### src/rtl/speed_stats_pkg.sv
// Shared bike-computer constants and small helpers for the trip statistics block.
package speed_stats_pkg;

  localparam int SPEED_W      = 7;
  localparam int WIN_LOG2_DEF = 3;

  // Result of evaluating one candidate sample against the running minimum.
  typedef struct packed {
    logic take;
    logic zero;
  } min_eval_t;

  function automatic min_eval_t eval_min(
    input logic [SPEED_W-1:0] sample,
    input logic [SPEED_W-1:0] cur_min,
    input logic               cur_valid,
    input logic               ignore_zero
  );
    min_eval_t res;
    res.zero = (sample == {SPEED_W{1'b0}});
    if (ignore_zero && res.zero) begin
      res.take = 1'b0;
    end else begin
      res.take = ~cur_valid | (sample < cur_min);
    end
    return res;
  endfunction

endpackage

### src/rtl/speed_window.sv
// Sliding window of the last 2^WIN_LOG2 accepted samples with a running sum and fill tracking.
module speed_window
  import speed_stats_pkg::*;
#(
  parameter int WIDTH    = SPEED_W,
  parameter int WIN_LOG2 = WIN_LOG2_DEF
) (
  input  logic                      clk,
  input  logic                      r_n,
  input  logic                      clr,
  input  logic                      push,
  input  logic [WIDTH-1:0]          din,
  output logic [WIDTH+WIN_LOG2-1:0] sum,
  output logic                      full
);

  localparam int                DEPTH    = 1 << WIN_LOG2;
  localparam int                SUM_W    = WIDTH + WIN_LOG2;
  localparam logic [WIN_LOG2:0] FILL_MAX = (WIN_LOG2+1)'(DEPTH);
  localparam logic [WIN_LOG2:0] FILL_ONE = (WIN_LOG2+1)'(1);
  localparam logic [WIN_LOG2-1:0] PTR_ONE = WIN_LOG2'(1);

  logic [WIDTH-1:0]    win_r [DEPTH];
  logic [WIN_LOG2-1:0] ptr_r;
  logic [WIN_LOG2:0]   fill_r;
  logic [SUM_W-1:0]    sum_r;
  logic                full_r;
  logic [SUM_W-1:0]    sum_nxt;

  // Next running sum: the oldest entry drops out as the new one comes in, so it cannot underflow.
  always_comb begin
    sum_nxt = sum_r + SUM_W'(din) - SUM_W'(win_r[ptr_r]);
  end

  // Buffer contents, pointer, fill count and sum.
  always_ff @(posedge clk or negedge r_n) begin
    if (!r_n) begin
      for (int i = 0; i < DEPTH; i++) win_r[i] <= {WIDTH{1'b0}};
      ptr_r  <= {WIN_LOG2{1'b0}};
      fill_r <= {(WIN_LOG2+1){1'b0}};
      sum_r  <= {SUM_W{1'b0}};
      full_r <= 1'b0;
    end else if (clr) begin
      for (int i = 0; i < DEPTH; i++) win_r[i] <= {WIDTH{1'b0}};
      ptr_r  <= {WIN_LOG2{1'b0}};
      fill_r <= {(WIN_LOG2+1){1'b0}};
      sum_r  <= {SUM_W{1'b0}};
      full_r <= 1'b0;
    end else if (push) begin
      win_r[ptr_r] <= din;
      ptr_r        <= ptr_r + PTR_ONE;
      sum_r        <= sum_nxt;
      if (fill_r != FILL_MAX) begin
        fill_r <= fill_r + FILL_ONE;
      end else begin
        fill_r <= fill_r;
      end
      // full tracks the saturated fill count as its own flop so avg_valid is a clean register.
      if (fill_r == FILL_MAX - FILL_ONE) begin
        full_r <= 1'b1;
      end else begin
        full_r <= full_r;
      end
    end else begin
      ptr_r  <= ptr_r;
      fill_r <= fill_r;
      sum_r  <= sum_r;
      full_r <= full_r;
    end
  end

  assign sum  = sum_r;
  assign full = full_r;

endmodule

### src/rtl/speed_stats.sv
// Trip statistics: max speed, min moving speed and windowed average with validity flags.
module speed_stats
  import speed_stats_pkg::*;
#(
  parameter int WIDTH           = SPEED_W,
  parameter int WIN_LOG2        = WIN_LOG2_DEF,
  parameter int IGNORE_ZERO_MIN = 1
) (
  input  logic             clk,
  input  logic             r_n,
  input  logic             clr,
  input  logic             freeze,
  input  logic             enable,
  input  logic [WIDTH-1:0] speed,
  output logic [WIDTH-1:0] max_out,
  output logic [WIDTH-1:0] min_out,
  output logic             min_valid,
  output logic [WIDTH-1:0] avg_out,
  output logic             avg_valid
);

  localparam int   SUM_W       = WIDTH + WIN_LOG2;
  localparam logic IGNORE_ZERO = (IGNORE_ZERO_MIN != 0);

  logic             push;
  logic [SUM_W-1:0] sum;
  logic             full;
  logic [WIDTH-1:0] max_r;
  logic [WIDTH-1:0] min_r;
  logic             min_valid_r;
  logic [WIDTH-1:0] max_nxt;
  logic [WIDTH-1:0] min_nxt;
  logic             min_valid_nxt;
  logic             take_min;

  assign push = enable & ~clr & ~freeze;

  speed_window #(
    .WIDTH    (WIDTH),
    .WIN_LOG2 (WIN_LOG2)
  ) u_window (
    .clk  (clk),
    .r_n  (r_n),
    .clr  (clr),
    .push (push),
    .din  (speed),
    .sum  (sum),
    .full (full)
  );

  // Minimum decision, sized to this instance's sample width.
  always_comb begin
    take_min = 1'b0;
    if (IGNORE_ZERO && (speed == {WIDTH{1'b0}})) begin
      take_min = 1'b0;
    end else begin
      take_min = ~min_valid_r | (speed < min_r);
    end
  end

  // Next-state values for the extreme trackers.
  always_comb begin
    max_nxt       = max_r;
    min_nxt       = min_r;
    min_valid_nxt = min_valid_r;
    if (push && (speed > max_r)) begin
      max_nxt = speed;
    end else begin
      max_nxt = max_r;
    end
    if (push && take_min) begin
      min_nxt       = speed;
      min_valid_nxt = 1'b1;
    end else begin
      min_nxt       = min_r;
      min_valid_nxt = min_valid_r;
    end
  end

  // Extreme tracker registers; clr restarts the trip.
  always_ff @(posedge clk or negedge r_n) begin
    if (!r_n) begin
      max_r       <= {WIDTH{1'b0}};
      min_r       <= {WIDTH{1'b0}};
      min_valid_r <= 1'b0;
    end else if (clr) begin
      max_r       <= {WIDTH{1'b0}};
      min_r       <= {WIDTH{1'b0}};
      min_valid_r <= 1'b0;
    end else begin
      max_r       <= max_nxt;
      min_r       <= min_nxt;
      min_valid_r <= min_valid_nxt;
    end
  end

  assign max_out   = max_r;
  assign min_out   = min_r;
  assign min_valid = min_valid_r;
  assign avg_out   = sum[SUM_W-1:WIN_LOG2];
  assign avg_valid = full;

endmodule
### config.mk
export PLATFORM = asap7
export DESIGN_NAME = speed_stats
export DESIGN_NICKNAME = d
export VERILOG_FILES = /design/src/rtl/speed_stats_pkg.sv /design/src/rtl/speed_window.sv /design/src/rtl/speed_stats.sv
export SDC_FILE = /design/constraint.sdc
export NUM_CORES = 1
export LEC_CHECK = 0
export BUFFER_PORTS_ARGS = -buffer_cell BUFx2_ASAP7_75t_R
export CORE_MARGIN = 3
export CORE_UTILIZATION = 25
export CORNER = TC
export CTS_CLUSTER_DIAMETER = 25
export DETAILED_ROUTE_END_ITERATION = 8
export PLACE_DENSITY_LB_ADDON = 0.08
export SLEW_MARGIN = 15
export SYNTH_ARGS = -nofsm -noshare
export SYNTH_HDL_FRONTEND = slang
export SYNTH_SLANG_ARGS = --single-unit
### constraint.sdc
# times in ps, capacitances in fF
create_clock -name clk -period 1665 [get_ports clk]
set_input_delay 166.5 -clock clk [delete_from_list [all_inputs] [get_ports clk]]
set_output_delay 166.5 -clock clk [all_outputs]
set_load 0.5 [all_outputs]
==> impl_metrics.csv, run 1 <==
group,metric,value,unit
timing,slew_headroom,37.4,%
grt,grt_first_pass_wirelength,3060,um
worst_setup_path,cp-end-kind,"flip-flop",
cells_and_area,syn2layout_area_growth,10.6,%
timing,report.final.slew_viol_count,0,
timing,worst_pin_slew,200,ps
cts,clkSlewWorstSetupHoldPaths,31,ps
synthesis,synth_comb_area_leader,"compound AO/OA/AOI/OAI gates",
floorplanning,io_pins,35,
cts,cts_hold_buffers,0,
power_and_ir_drop,swShare,39.3,%
place,dpl.hpwl,1350,um
floorplanning,die_w,23.9,um
cells_and_area,finalNetCount,687,
route,wl_per_cell,2.55,um
synthesis,synth_top_area_share,42.2,%
worst_setup_path,r2r_end,"u_window.sum[8]$_DFFE_PN0P_",
floorplanning,start_util,25.6,%
timing,fmax,1400,MHz
synthesis,synth_compound_area_share,23.2,%
worst_setup_path,crit_chain,"BUFx3, INVx1, OA211x2, OR3x1, OA21x2, FAx1, INVx1, FAx1, MAJx2, MAJx2, MAJx2, OA211x2, AO21x1, OA21x2, XNOR2x2, AND2x2",
power_and_ir_drop,pwr-share-clk,30.6,%
power_and_ir_drop,irDropWorstVdd,0.309,mV
worst_setup_path,crit_top_cell,"MAJx2",
synthesis,yosys.area_share.simple,20.8,%
grt,grt_max_degree,73,
worst_hold_path,holdPathEnd,"u_window.full$_DFFE_PN0P_",
floorplanning,dieArea,570,sq um
grt,busiest_layer,"M2",
grt,track_usage,4.34,%
synthesis,synth_area,80.0,sq um
job,maxCapViolCount,0,
power_and_ir_drop,pwr-share-seq,33.2,%
cts,cts_buffer_depth,2,
worst_hold_path,hold_class,"reg -> reg",
cts,cts_resized,0,
synthesis,ys_seq_area_share,42.2,%
synthesis,synth-async-reset-ratio,100,%
worst_setup_path,critPathLaunchType,"flip-flop",
route,drc_errors,0,
cts,cts_root_buffer,"BUFx4",
synthesis,synthTopCellsByCount,"94 x NAND2x1, 89 x DFFASRHQNx1, 87 x OA211x2, 59 x INVx1, 46 x BUFx2",
synthesis,yosysMostFrequentCell,"NAND2x1",
cts,cts_tree,"built",
power_and_ir_drop,p_sw,51.3,uW
worst_hold_path,holdPathStages,1,
grt,m2_usage,10.4,%
worst_setup_path,path_buf_inv,3,
route,m2_length,912,um
route,dr.pass1.iters,3,
cells_and_area,design_area,88.5,sq um
synthesis,synthTopCellsByArea,"DFFASRHQNx1 42%, OA211x2 13%, NAND2x1 10%, BUFx2 4.2%, INVx1 3.2%",
synthesis,yosys_warnings,1,
worst_setup_path,max_stage_delay,78,ps
cells_and_area,fillers,1479,
route,routed_wl,2050,um
run_status,status,"completed",
route,ant_nets,0,
cells_and_area,diodes,0,
timing,rsz0062_at_grt,"no",
timing,finalCritPeriodShare,42.9,%
worst_setup_path,cp_num_cells,16,
cts,htree_levels,3,
worst_setup_path,crit_slowest_cell,"INVx1",
power_and_ir_drop,p_int,79.1,uW
synthesis,yosysTopAreaCell,"DFFASRHQNx1",
synthesis,netlist_instances,580,
worst_setup_path,reg2reg_from,"u_window.ptr_r[1]$_DFFE_PN0P_",
place,port_buffers,34,
route,wl_m3,979,um
synthesis,ys_ff_latch,89,
timing,fin_tns_setup,0,ps
worst_setup_path,worstSetupPathType,"reg -> reg",
cts,clk_latency,68,ps
floorplanning,rows,65,
timing,fin_crit,715,ps
route,drt-initial-drc-count,150,
power_and_ir_drop,p_leak,0.0623,uW
timing,finClkSkew,4.25,ps
worst_setup_path,crit_fanout,48,
cells_and_area,drive_above_1_share,32.2,%
worst_setup_path,critical_path.top_delay_family,"adder cells",
synthesis,syn_avg_cell_area,0.138,sq um
synthesis,synthAdderAreaFrac,2.94,%
synthesis,ys.flop_type,"DFFASRHQNx1",
power_and_ir_drop,combPwrFrac,36.3,%
synthesis,synth_cell_types,33,
worst_hold_path,hp-start,"u_window.full$_DFFE_PN0P_",
route,dr_wl_m4,92,um
grt,grt_pass1_vias,5091,
route,vias,5680,
grt,use_m4,1.01,%
power_and_ir_drop,powerDensity,1470,nW/um^2
place,gp_congestion,0.517,
worst_setup_path,ff2ff_setup_slack,950,ps
synthesis,synth_xor_area_share,3.03,%
grt,grt_overflow,0,
floorplanning,die_y,23.9,um
worst_setup_path,reg2reg_depth,16,
worst_setup_path,cp.arrival,766,ps
cts,cts_buffers,9,
timing,hold_violations,0,
grt,grt_util_m3,8.38,%
floorplanning,core_area,313,sq um
cts,cts_setup_buffers,0,
worst_setup_path,required,1716,ps
route,viasPerCell,7.07,
timing,setup_viol,0,
place,dpl-instance-area,86.7,sq um
cts,cts_sinks,89,
[layout make-up]
cell class | instances | area (sq um) | share of cell area [%]
sequential | 89 | 33.7 | 38.1
clock inverter | 5 | 0.452 | 0.511
clock buffer | 11 | 1.30 | 1.47
tie | 89 | 3.89 | 4.40
multi-input combinational | 382 | 39.9 | 45.1
tap | 130 | 3.79 | 4.28
timing repair buffer | 37 | 2.76 | 3.11
inverter | 60 | 2.65 | 3.00
[flip-flops by register name, summed over array words and instances, names as in the netlist]
name	flops
u_window.fill_r	4
u_window.full	1
min_out	7
u_window.win_r	56
u_window.sum	10
min_valid	1
max_out	7
u_window.ptr_r	3
[stage by stage]
step | setup WS (ps) | utilization, % | cells | total power [uW] | hold WS, ps
4_1_cts | 953 | 28.3 | 803 | 132 | 58.4
3_5_place_dp | 957 | 27.7 | 787 | 92.3 | 59.5
6_report | 950 | 28.3 | 803 | 130 | 57.8
3_3_place_gp | 965 | 27.7 | 787 | 92.3 | 58.6
5_1_grt | 920 | 28.3 | 803 | 137 | 60.1
2_1_floorplan | 1036 | - | 668 | 85.1 | 56.5
[routing by layer]
| layer | up-vias | share of wire (%) |
|---|---|---|
| M1 | 2035 | - |
| M2 | 3397 | 45 |
| M3 | 212 | 48 |
| M4 | 36 | 4.5 |
| M5 | 0 | 3.1 |
| M6 | 0 | 0 |
| M7 | - | 0 |
[cells by family (layout without fill, tap and decap cells)]
kind of cell,count (synthesis),count (layout)
AO/OA/AOI/OAI,166,166
XOR/XNOR,15,15
adder cells (fa/ha/maj),14,14
buffers and inverters,108,113
flip-flops,89,89
other,1,89
AND/OR/NAND/NOR,187,187
[power by group through the flow]
stage	clock network, uW	registers, uW	logic, uW
finish	39.9	43.3	47.3
global route	43.3	43.5	50.4
CTS	41.1	43.3	47.9
detailed placement	0	44.5	47.8
global placement	0	44.6	47.7
floorplan	0	43.7	41.4
[how the worst max path moves through the flow]
| stage | startpoint | slack (ps) | endpoint |
|---|---|---|---|
| 2_1_floorplan | u_window.ptr_r[1]$_DFFE_PN0P_ | 1036 | u_window.sum[8]$_DFFE_PN0P_ |
| 3_3_place_gp | u_window.ptr_r[1]$_DFFE_PN0P_ | 965 | u_window.sum[8]$_DFFE_PN0P_ |
| 3_5_place_dp | u_window.ptr_r[1]$_DFFE_PN0P_ | 957 | u_window.sum[8]$_DFFE_PN0P_ |
| 4_1_cts | u_window.ptr_r[1]$_DFFE_PN0P_ | 953 | u_window.sum[8]$_DFFE_PN0P_ |
| 5_1_grt | u_window.ptr_r[1]$_DFFE_PN0P_ | 920 | u_window.sum[8]$_DFFE_PN0P_ |
| 6_report | u_window.ptr_r[1]$_DFFE_PN0P_ | 950 | u_window.sum[8]$_DFFE_PN0P_ |
[placed cells by master (no fill, tap or decap), drive strengths merged]
| cell | netlist | routed |
|---|---|---|
| AND3 | 18 | 18 |
| DFFASRHQN | 89 | 89 |
| OA211 | 87 | 87 |
| NOR2 | 16 | 16 |
| NAND2 | 94 | 94 |
| OAI22 | 3 | 3 |
| AND2 | 16 | 16 |
| FA | 7 | 7 |
| AO32 | 1 | 1 |
| AO22 | 6 | 6 |
| AOI21 | 5 | 5 |
| OR2 | 15 | 15 |
| INV | 60 | 65 |
| XNOR2 | 6 | 6 |
| AO21 | 31 | 31 |
| XOR2 | 9 | 9 |
| OA21 | 20 | 20 |
| NAND3 | 2 | 2 |
| AND5 | 1 | 1 |
| AND4 | 2 | 2 |
| OA22 | 1 | 1 |
| AOI221 | 1 | 1 |
| OR4 | 3 | 3 |
| BUF | 48 | 48 |
| OR3 | 20 | 20 |
| TIEHI | 1 | 89 |
| MAJ | 7 | 7 |
| OAI21 | 10 | 10 |
| AO221 | 1 | 1 |
Note: power is estimated with default switching activity, not from simulation.
==> run 2: changes to the inputs <==
--- a/config.mk
+++ b/config.mk
@@ -5,6 +5,7 @@
 export SDC_FILE = /design/constraint.sdc
 export NUM_CORES = 1
 export LEC_CHECK = 0
+export ABC_AREA = 1
 export BUFFER_PORTS_ARGS = -buffer_cell BUFx2_ASAP7_75t_R
 export CORE_MARGIN = 3
 export CORE_UTILIZATION = 25
==> constraint.sdc (replaced) <==
# times in ps, capacitances in fF
create_clock -name clk -period 610 [get_ports clk]
set_input_delay 61 -clock clk [delete_from_list [all_inputs] [get_ports clk]]
set_output_delay 61 -clock clk [all_outputs]
set_load 0.5 [all_outputs]
==> impl_metrics.csv, run 2 <==
group,metric,value,unit
place,port_buffers,34,
timing,report.final.slew_viol_count,0,
synthesis,synth_area,74.7,sq um
floorplanning,start_util,25.5,%
run_status,status,"completed",
worst_setup_path,crit_slowest_cell,"DFFASRHQNx1",
synthesis,yosysTopAreaCell,"DFFASRHQNx1",
worst_hold_path,hold_class,"in -> async",
power_and_ir_drop,irDropWorstVdd,1.32,mV
place,dpl.hpwl,1480,um
power_and_ir_drop,powerDensity,4450,nW/um^2
timing,finClkSkew,5.34,ps
worst_setup_path,reg2reg_depth,15,
floorplanning,core_area,293,sq um
route,vias,5291,
worst_setup_path,ff2ff_setup_slack,78,ps
cells_and_area,diodes,0,
floorplanning,die_y,23.3,um
job,maxCapViolCount,0,
cts,cts_buffers,9,
timing,hold_violations,0,
worst_setup_path,reg2reg_from,"u_window.ptr_r[1]$_DFFE_PN0P_",
route,ant_nets,0,
cts,clkSlewWorstSetupHoldPaths,31,ps
cts,clk_latency,68,ps
route,drt-initial-drc-count,98,
floorplanning,dieArea,542,sq um
cells_and_area,final_core_util,29.2,%
cells_and_area,regMostFlops,"u_window.win_r",
timing,rsz0062_at_grt,"no",
timing,whs,11.6,ps
worst_setup_path,crit_top_cell,"NAND2x1",
worst_setup_path,crit_fanout,10,
cells_and_area,fillers,1389,
synthesis,synthTopCellsByCount,"118 x INVx1, 89 x DFFASRHQNx1, 52 x AO22x1, 42 x NOR2x1, 32 x AO21x1",
cts,cts_tree,"built",
grt,grt_max_degree,51,
synthesis,netlist_instances,539,
floorplanning,rows,63,
cts,htree_levels,3,
route,routed_wl,2020,um
grt,grt_overflow,0,
floorplanning,io_pins,35,
worst_setup_path,cp.arrival,581,ps
place,dp_slack,82.0,ps
route,dr.pass1.iters,3,
timing,setup_viol,0,
worst_setup_path,cp-end-kind,"flip-flop",
synthesis,syn_avg_cell_area,0.139,sq um
cells_and_area,drive_above_1_share,19.5,%
worst_setup_path,critPathLaunchType,"flip-flop",
synthesis,ys_seq_area_share,45.2,%
worst_setup_path,worstSetupPathType,"reg -> reg",
timing,fin_crit,532,ps
synthesis,yosys_warnings,1,
cells_and_area,final_common_cell,"INVx1",
synthesis,synthTopCellsByArea,"DFFASRHQNx1 45%, AO22x1 9.1%, INVx1 6.9%, NOR2x1 4.9%, OA21x2 4.2%",
worst_setup_path,r2r_end,"u_window.sum[8]$_DFFE_PN0P_",
cts,cts_setup_buffers,0,
synthesis,synth_cell_types,34,
worst_setup_path,max_stage_delay,98,ps
worst_setup_path,required,659,ps
cts,cts_root_buffer,"BUFx4",
cts,cts_buffer_depth,2,
route,drc_errors,0,
floorplanning,die_w,23.3,um
cts,cts_hold_buffers,0,
grt,grt_first_pass_wirelength,2990,um
timing,slew_headroom,47.3,%
synthesis,ys.flop_type,"DFFASRHQNx1",
timing,fmax,1880,MHz
worst_setup_path,startpoint,"u_window.ptr_r[1]$_DFFE_PN0P_",
cells_and_area,finalNetCount,676,
timing,worst_pin_slew,169,ps
route,viasPerCell,6.71,
synthesis,ys_ff_latch,89,
grt,grt_pass1_vias,4800,
power_and_ir_drop,p_leak,0.0514,uW
place,gp_congestion,0.542,
cells_and_area,syn2layout_area_growth,14.4,%
timing,finalCritPeriodShare,87.2,%
cells_and_area,final_cell_mix,"118 x INVx1, 89 x DFFASRHQNx1, 89 x TIEHIx1, 52 x AO22x1, 42 x NOR2x1",
timing,fin_ws,77.8,ps
route,wl_per_cell,2.56,um
synthesis,synth_top_area_share,45.2,%
cts,cts_sinks,89,
cells_and_area,largest_reg_flops,56,
timing,fin_tns_setup,0,ps
synthesis,synth-async-reset-ratio,100,%
grt,track_usage,4.49,%
worst_setup_path,crit_chain,"NOR2x1, BUFx3, AO221x1, OA22x2, FAx1, NAND2x1, INVx1, AO21x1, AOI21x1, OR3x1, NAND2x1, NAND2x1, AOI22x1, AND2x2, OAI22x1",
synthesis,yosysMostFrequentCell,"INVx1",
cts,cts_resized,0,
[run 2: final cells by class]
type | instances | area (sq um) | area share [%]
inverter | 121 | 5.39 | 6.31
sequential | 89 | 33.7 | 39.5
tie | 89 | 3.89 | 4.55
clock buffer | 10 | 1.09 | 1.28
timing repair buffer | 44 | 3.37 | 3.94
multi-input combinational | 303 | 33.5 | 39.2
tap | 126 | 3.67 | 4.30
clock inverter | 6 | 0.816 | 0.955
[run 2: worst max-delay path by stage]
stage	to	depth (start not counted)
after floorplan	u_window.sum[8]$_DFFE_PN0P_	16
after global placement	u_window.sum[9]$_DFFE_PN0P_	16
after detailed placement	u_window.sum[8]$_DFFE_PN0P_	15
after CTS	u_window.sum[8]$_DFFE_PN0P_	15
after global routing	u_window.sum[8]$_DFFE_PN0P_	15
final	u_window.sum[8]$_DFFE_PN0P_	15
[run 2: per-layer routing]
layer	wire [um]	vias up	GRT usage, %
M6	0	0	0
M4	88	42	0.984
M2	873	3105	10.6
M1	-	1935	-
M7	0	-	0
M3	995	209	9.05
M5	63	0	1.12
[run 2: power breakdown]
group / internal (uW) / switching, uW / total, uW
clock: 38.3 / 68.7 / 107
sequential: 116 / 10.6 / 127
combinational: 65.5 / 81.0 / 146
total: 220 / 160 / 381
[run 2: kinds of logic after synthesis]
logic type	Yosys count	share of synthesized area [%]
adder cells (fa/ha/maj)	7	1.91
AO/OA/AOI/OAI	183	28.4
XOR/XNOR	7	1.52
buffers and inverters	146	9.94
AND/OR/NAND/NOR	106	13.0
flip-flops	89	45.2
other	1	0.0586
[run 2: per-stage QoR]
step / power (uW) / std cells / instance area (sq um)
2_1_floorplan: 253 / 627 / 78.5
3_3_place_gp: 280 / 772 / 83.6
3_5_place_dp: 280 / 772 / 83.6
4_1_cts: 387 / 788 / 85.5
5_1_grt: 401 / 788 / 85.5
6_report: 381 / 788 / 85.5
[run 2: critical path, delay by kind of cell, from the launching register on]
family                     cells  cell delay, ps
AOI/OAI and AO/OA              6             132
adders and majority gates      1              57
buffers and inverters          2              59
DFF                            1              98
and+or+nand+nor                6             166
==> run 3: changes to the inputs <==
==> constraint.sdc (replaced) <==
# times in ps, capacitances in fF
create_clock -name clk -period 670 [get_ports clk]
set_input_delay 67 -clock clk [delete_from_list [all_inputs] [get_ports clk]]
set_output_delay 67 -clock clk [all_outputs]
set_load 0.5 [all_outputs]
==> impl_metrics.csv, run 3 (same netlist as run 2, synthesis figures left out) <==
group,metric,value,unit
floorplanning,io_pins,35,
cells_and_area,final_common_cell,"INVx1",
cells_and_area,finalNetCount,673,
floorplanning,rows,63,
route,drt-initial-drc-count,165,
cts,cts_buffer_depth,2,
cts,clkSlewWorstSetupHoldPaths,28,ps
cells_and_area,fillers,1406,
cells_and_area,syn2layout_area_growth,13.9,%
route,dr_wl_m4,69,um
timing,finClkSkew,4.77,ps
timing,fin_tns_setup,0,ps
place,port_buffers,34,
cells_and_area,drive_above_1_share,19.1,%
cts,cts_resized,0,
cells_and_area,seq_area,33.7,sq um
cts,cts_setup_buffers,0,
worst_setup_path,crit_chain,"INVx1, BUFx3, AO221x1, OA22x2, FAx1, NAND2x1, INVx1, AO21x1, AOI21x1, OR3x1, NAND2x1, NAND2x1, AOI22x1, AND2x2, OAI22x1",
worst_setup_path,worstSetupPathType,"reg -> reg",
job,maxCapViolCount,0,
grt,grt_pass1_vias,4823,
worst_setup_path,cp.arrival,573,ps
route,dr.pass1.iters,3,
cts,cts_buffers,9,
worst_hold_path,hold_class,"in -> async",
timing,rsz0062_at_grt,"no",
cells_and_area,regMostFlops,"u_window.win_r",
cts,cts_root_buffer,"BUFx4",
run_status,status,"completed",
route,top_layer,"M5",
floorplanning,dieArea,542,sq um
route,vias,5287,
timing,slew_headroom,48.7,%
floorplanning,core_area,293,sq um
worst_setup_path,cp-end-kind,"flip-flop",
worst_setup_path,max_stage_delay,104,ps
timing,worst_pin_slew,164,ps
worst_setup_path,required,718,ps
route,routed_wl,2010,um
power_and_ir_drop,p_total,350,uW
route,viasPerCell,6.74,
worst_setup_path,critPathLaunchType,"flip-flop",
floorplanning,die_y,23.3,um
grt,grt_overflow,0,
cells_and_area,final_cell_mix,"118 x INVx1, 89 x DFFASRHQNx1, 89 x TIEHIx1, 52 x AO22x1, 42 x NOR2x1",
power_and_ir_drop,powerDensity,4110,nW/um^2
cts,cts_hold_buffers,0,
place,gp_congestion,0.530,
worst_setup_path,crit_fanout,15,
cts,clk_latency,67,ps
grt,grt_max_degree,49,
power_and_ir_drop,p_leak,0.0510,uW
route,ant_nets,0,
timing,fin_crit,525,ps
timing,report.final.slew_viol_count,0,
floorplanning,start_util,25.5,%
route,wl_per_cell,2.56,um
floorplanning,die_w,23.3,um
route,drc_errors,0,
grt,track_usage,4.50,%
cts,cts_sinks,89,
route,m2_length,882,um
timing,finalCritPeriodShare,78.4,%
grt,grt_first_pass_wirelength,2980,um
place,dpl.hpwl,1470,um
worst_setup_path,crit_slowest_cell,"DFFASRHQNx1",
cells_and_area,diodes,0,
route,wl_m3,991,um
cells_and_area,multiInputGateArea,33.5,sq um
timing,hold_violations,0,
cts,htree_levels,3,
power_and_ir_drop,irDropWorstVdd,0.901,mV
timing,setup_viol,0,
timing,whs,6.32,ps
cts,cts_tree,"built",
cells_and_area,largest_reg_flops,56,
timing,fmax,1900,MHz
worst_setup_path,crit_top_cell,"NAND2x1",
[run 3: through the flow]
| step | area [sq um] | setup WS, ps | instances | utilization (%) |
|---|---|---|---|---|
| after detailed placement | 83.3 | 143 | 769 | 28.4 |
| after global placement | 83.3 | 149 | 769 | 28.4 |
| after global routing | 85.1 | 117 | 785 | 29.0 |
| after floorplan | 78.5 | 106 | 627 | - |
| after CTS | 85.1 | 142 | 785 | 29.0 |
| final | 85.1 | 145 | 785 | 29.0 |
[run 3: path summary, 6_finish.rpt]
check                                         startpoint                        endpoint  slack (ps)  cells after the start
max                        u_window.ptr_r[2]$_DFFE_PN0P_     u_window.sum[8]$_DFFE_PN0P_         145                     15
min                                                  r_n     u_window.sum[8]$_DFFE_PN0P_           6                      1
max reg2reg                u_window.ptr_r[2]$_DFFE_PN0P_     u_window.sum[8]$_DFFE_PN0P_         145                     15
min reg2reg                        min_valid$_DFFE_PN0P_           min_valid$_DFFE_PN0P_          65                      1
max in group asynchronous                            r_n  u_window.win_r[49]$_DFFE_PN0P_         527                      2
min in group clk                                speed[0]     u_window.sum[0]$_DFFE_PN0P_          47                      3
[run 3: routing by layer]
| layer | global-route usage [%] | vias to the layer above |
|---|---|---|
| M7 | 0 | - |
| M6 | 0 | 0 |
| M5 | 1.16 | 0 |
| M4 | 0.963 | 40 |
| M3 | 9.10 | 152 |
| M2 | 10.5 | 3165 |
| M1 | - | 1930 |
[run 3: worst max-delay path: cells and delay by family, from the launching register on]
family	cells	cell delay, ps
and+or+nand+nor	5	114
adders and majority gates	1	57
buffers and inverters	3	83
AOI/OAI and AO/OA	6	141
DFF	1	104
[run 3: report_power, final]
part / leakage (uW) / switching, uW / internal [uW]
clock network: 0.00223 / 56.8 / 44.2
logic: 0.0357 / 73.9 / 59.4
registers: 0.0131 / 9.50 / 106
total: 0.0510 / 140 / 210
[run 3: area by class of cell]
cell class                      instances  area share [%]
Clock buffer                           13            1.82
Tie cell                               89            4.57
Clock inverter                          3           0.308
Timing Repair Buffer                   41            3.65
Multi-Input combinational cell        303            39.4
Sequential cell                        89            39.6
Inverter                              121            6.34
Tap cell                              126            4.32
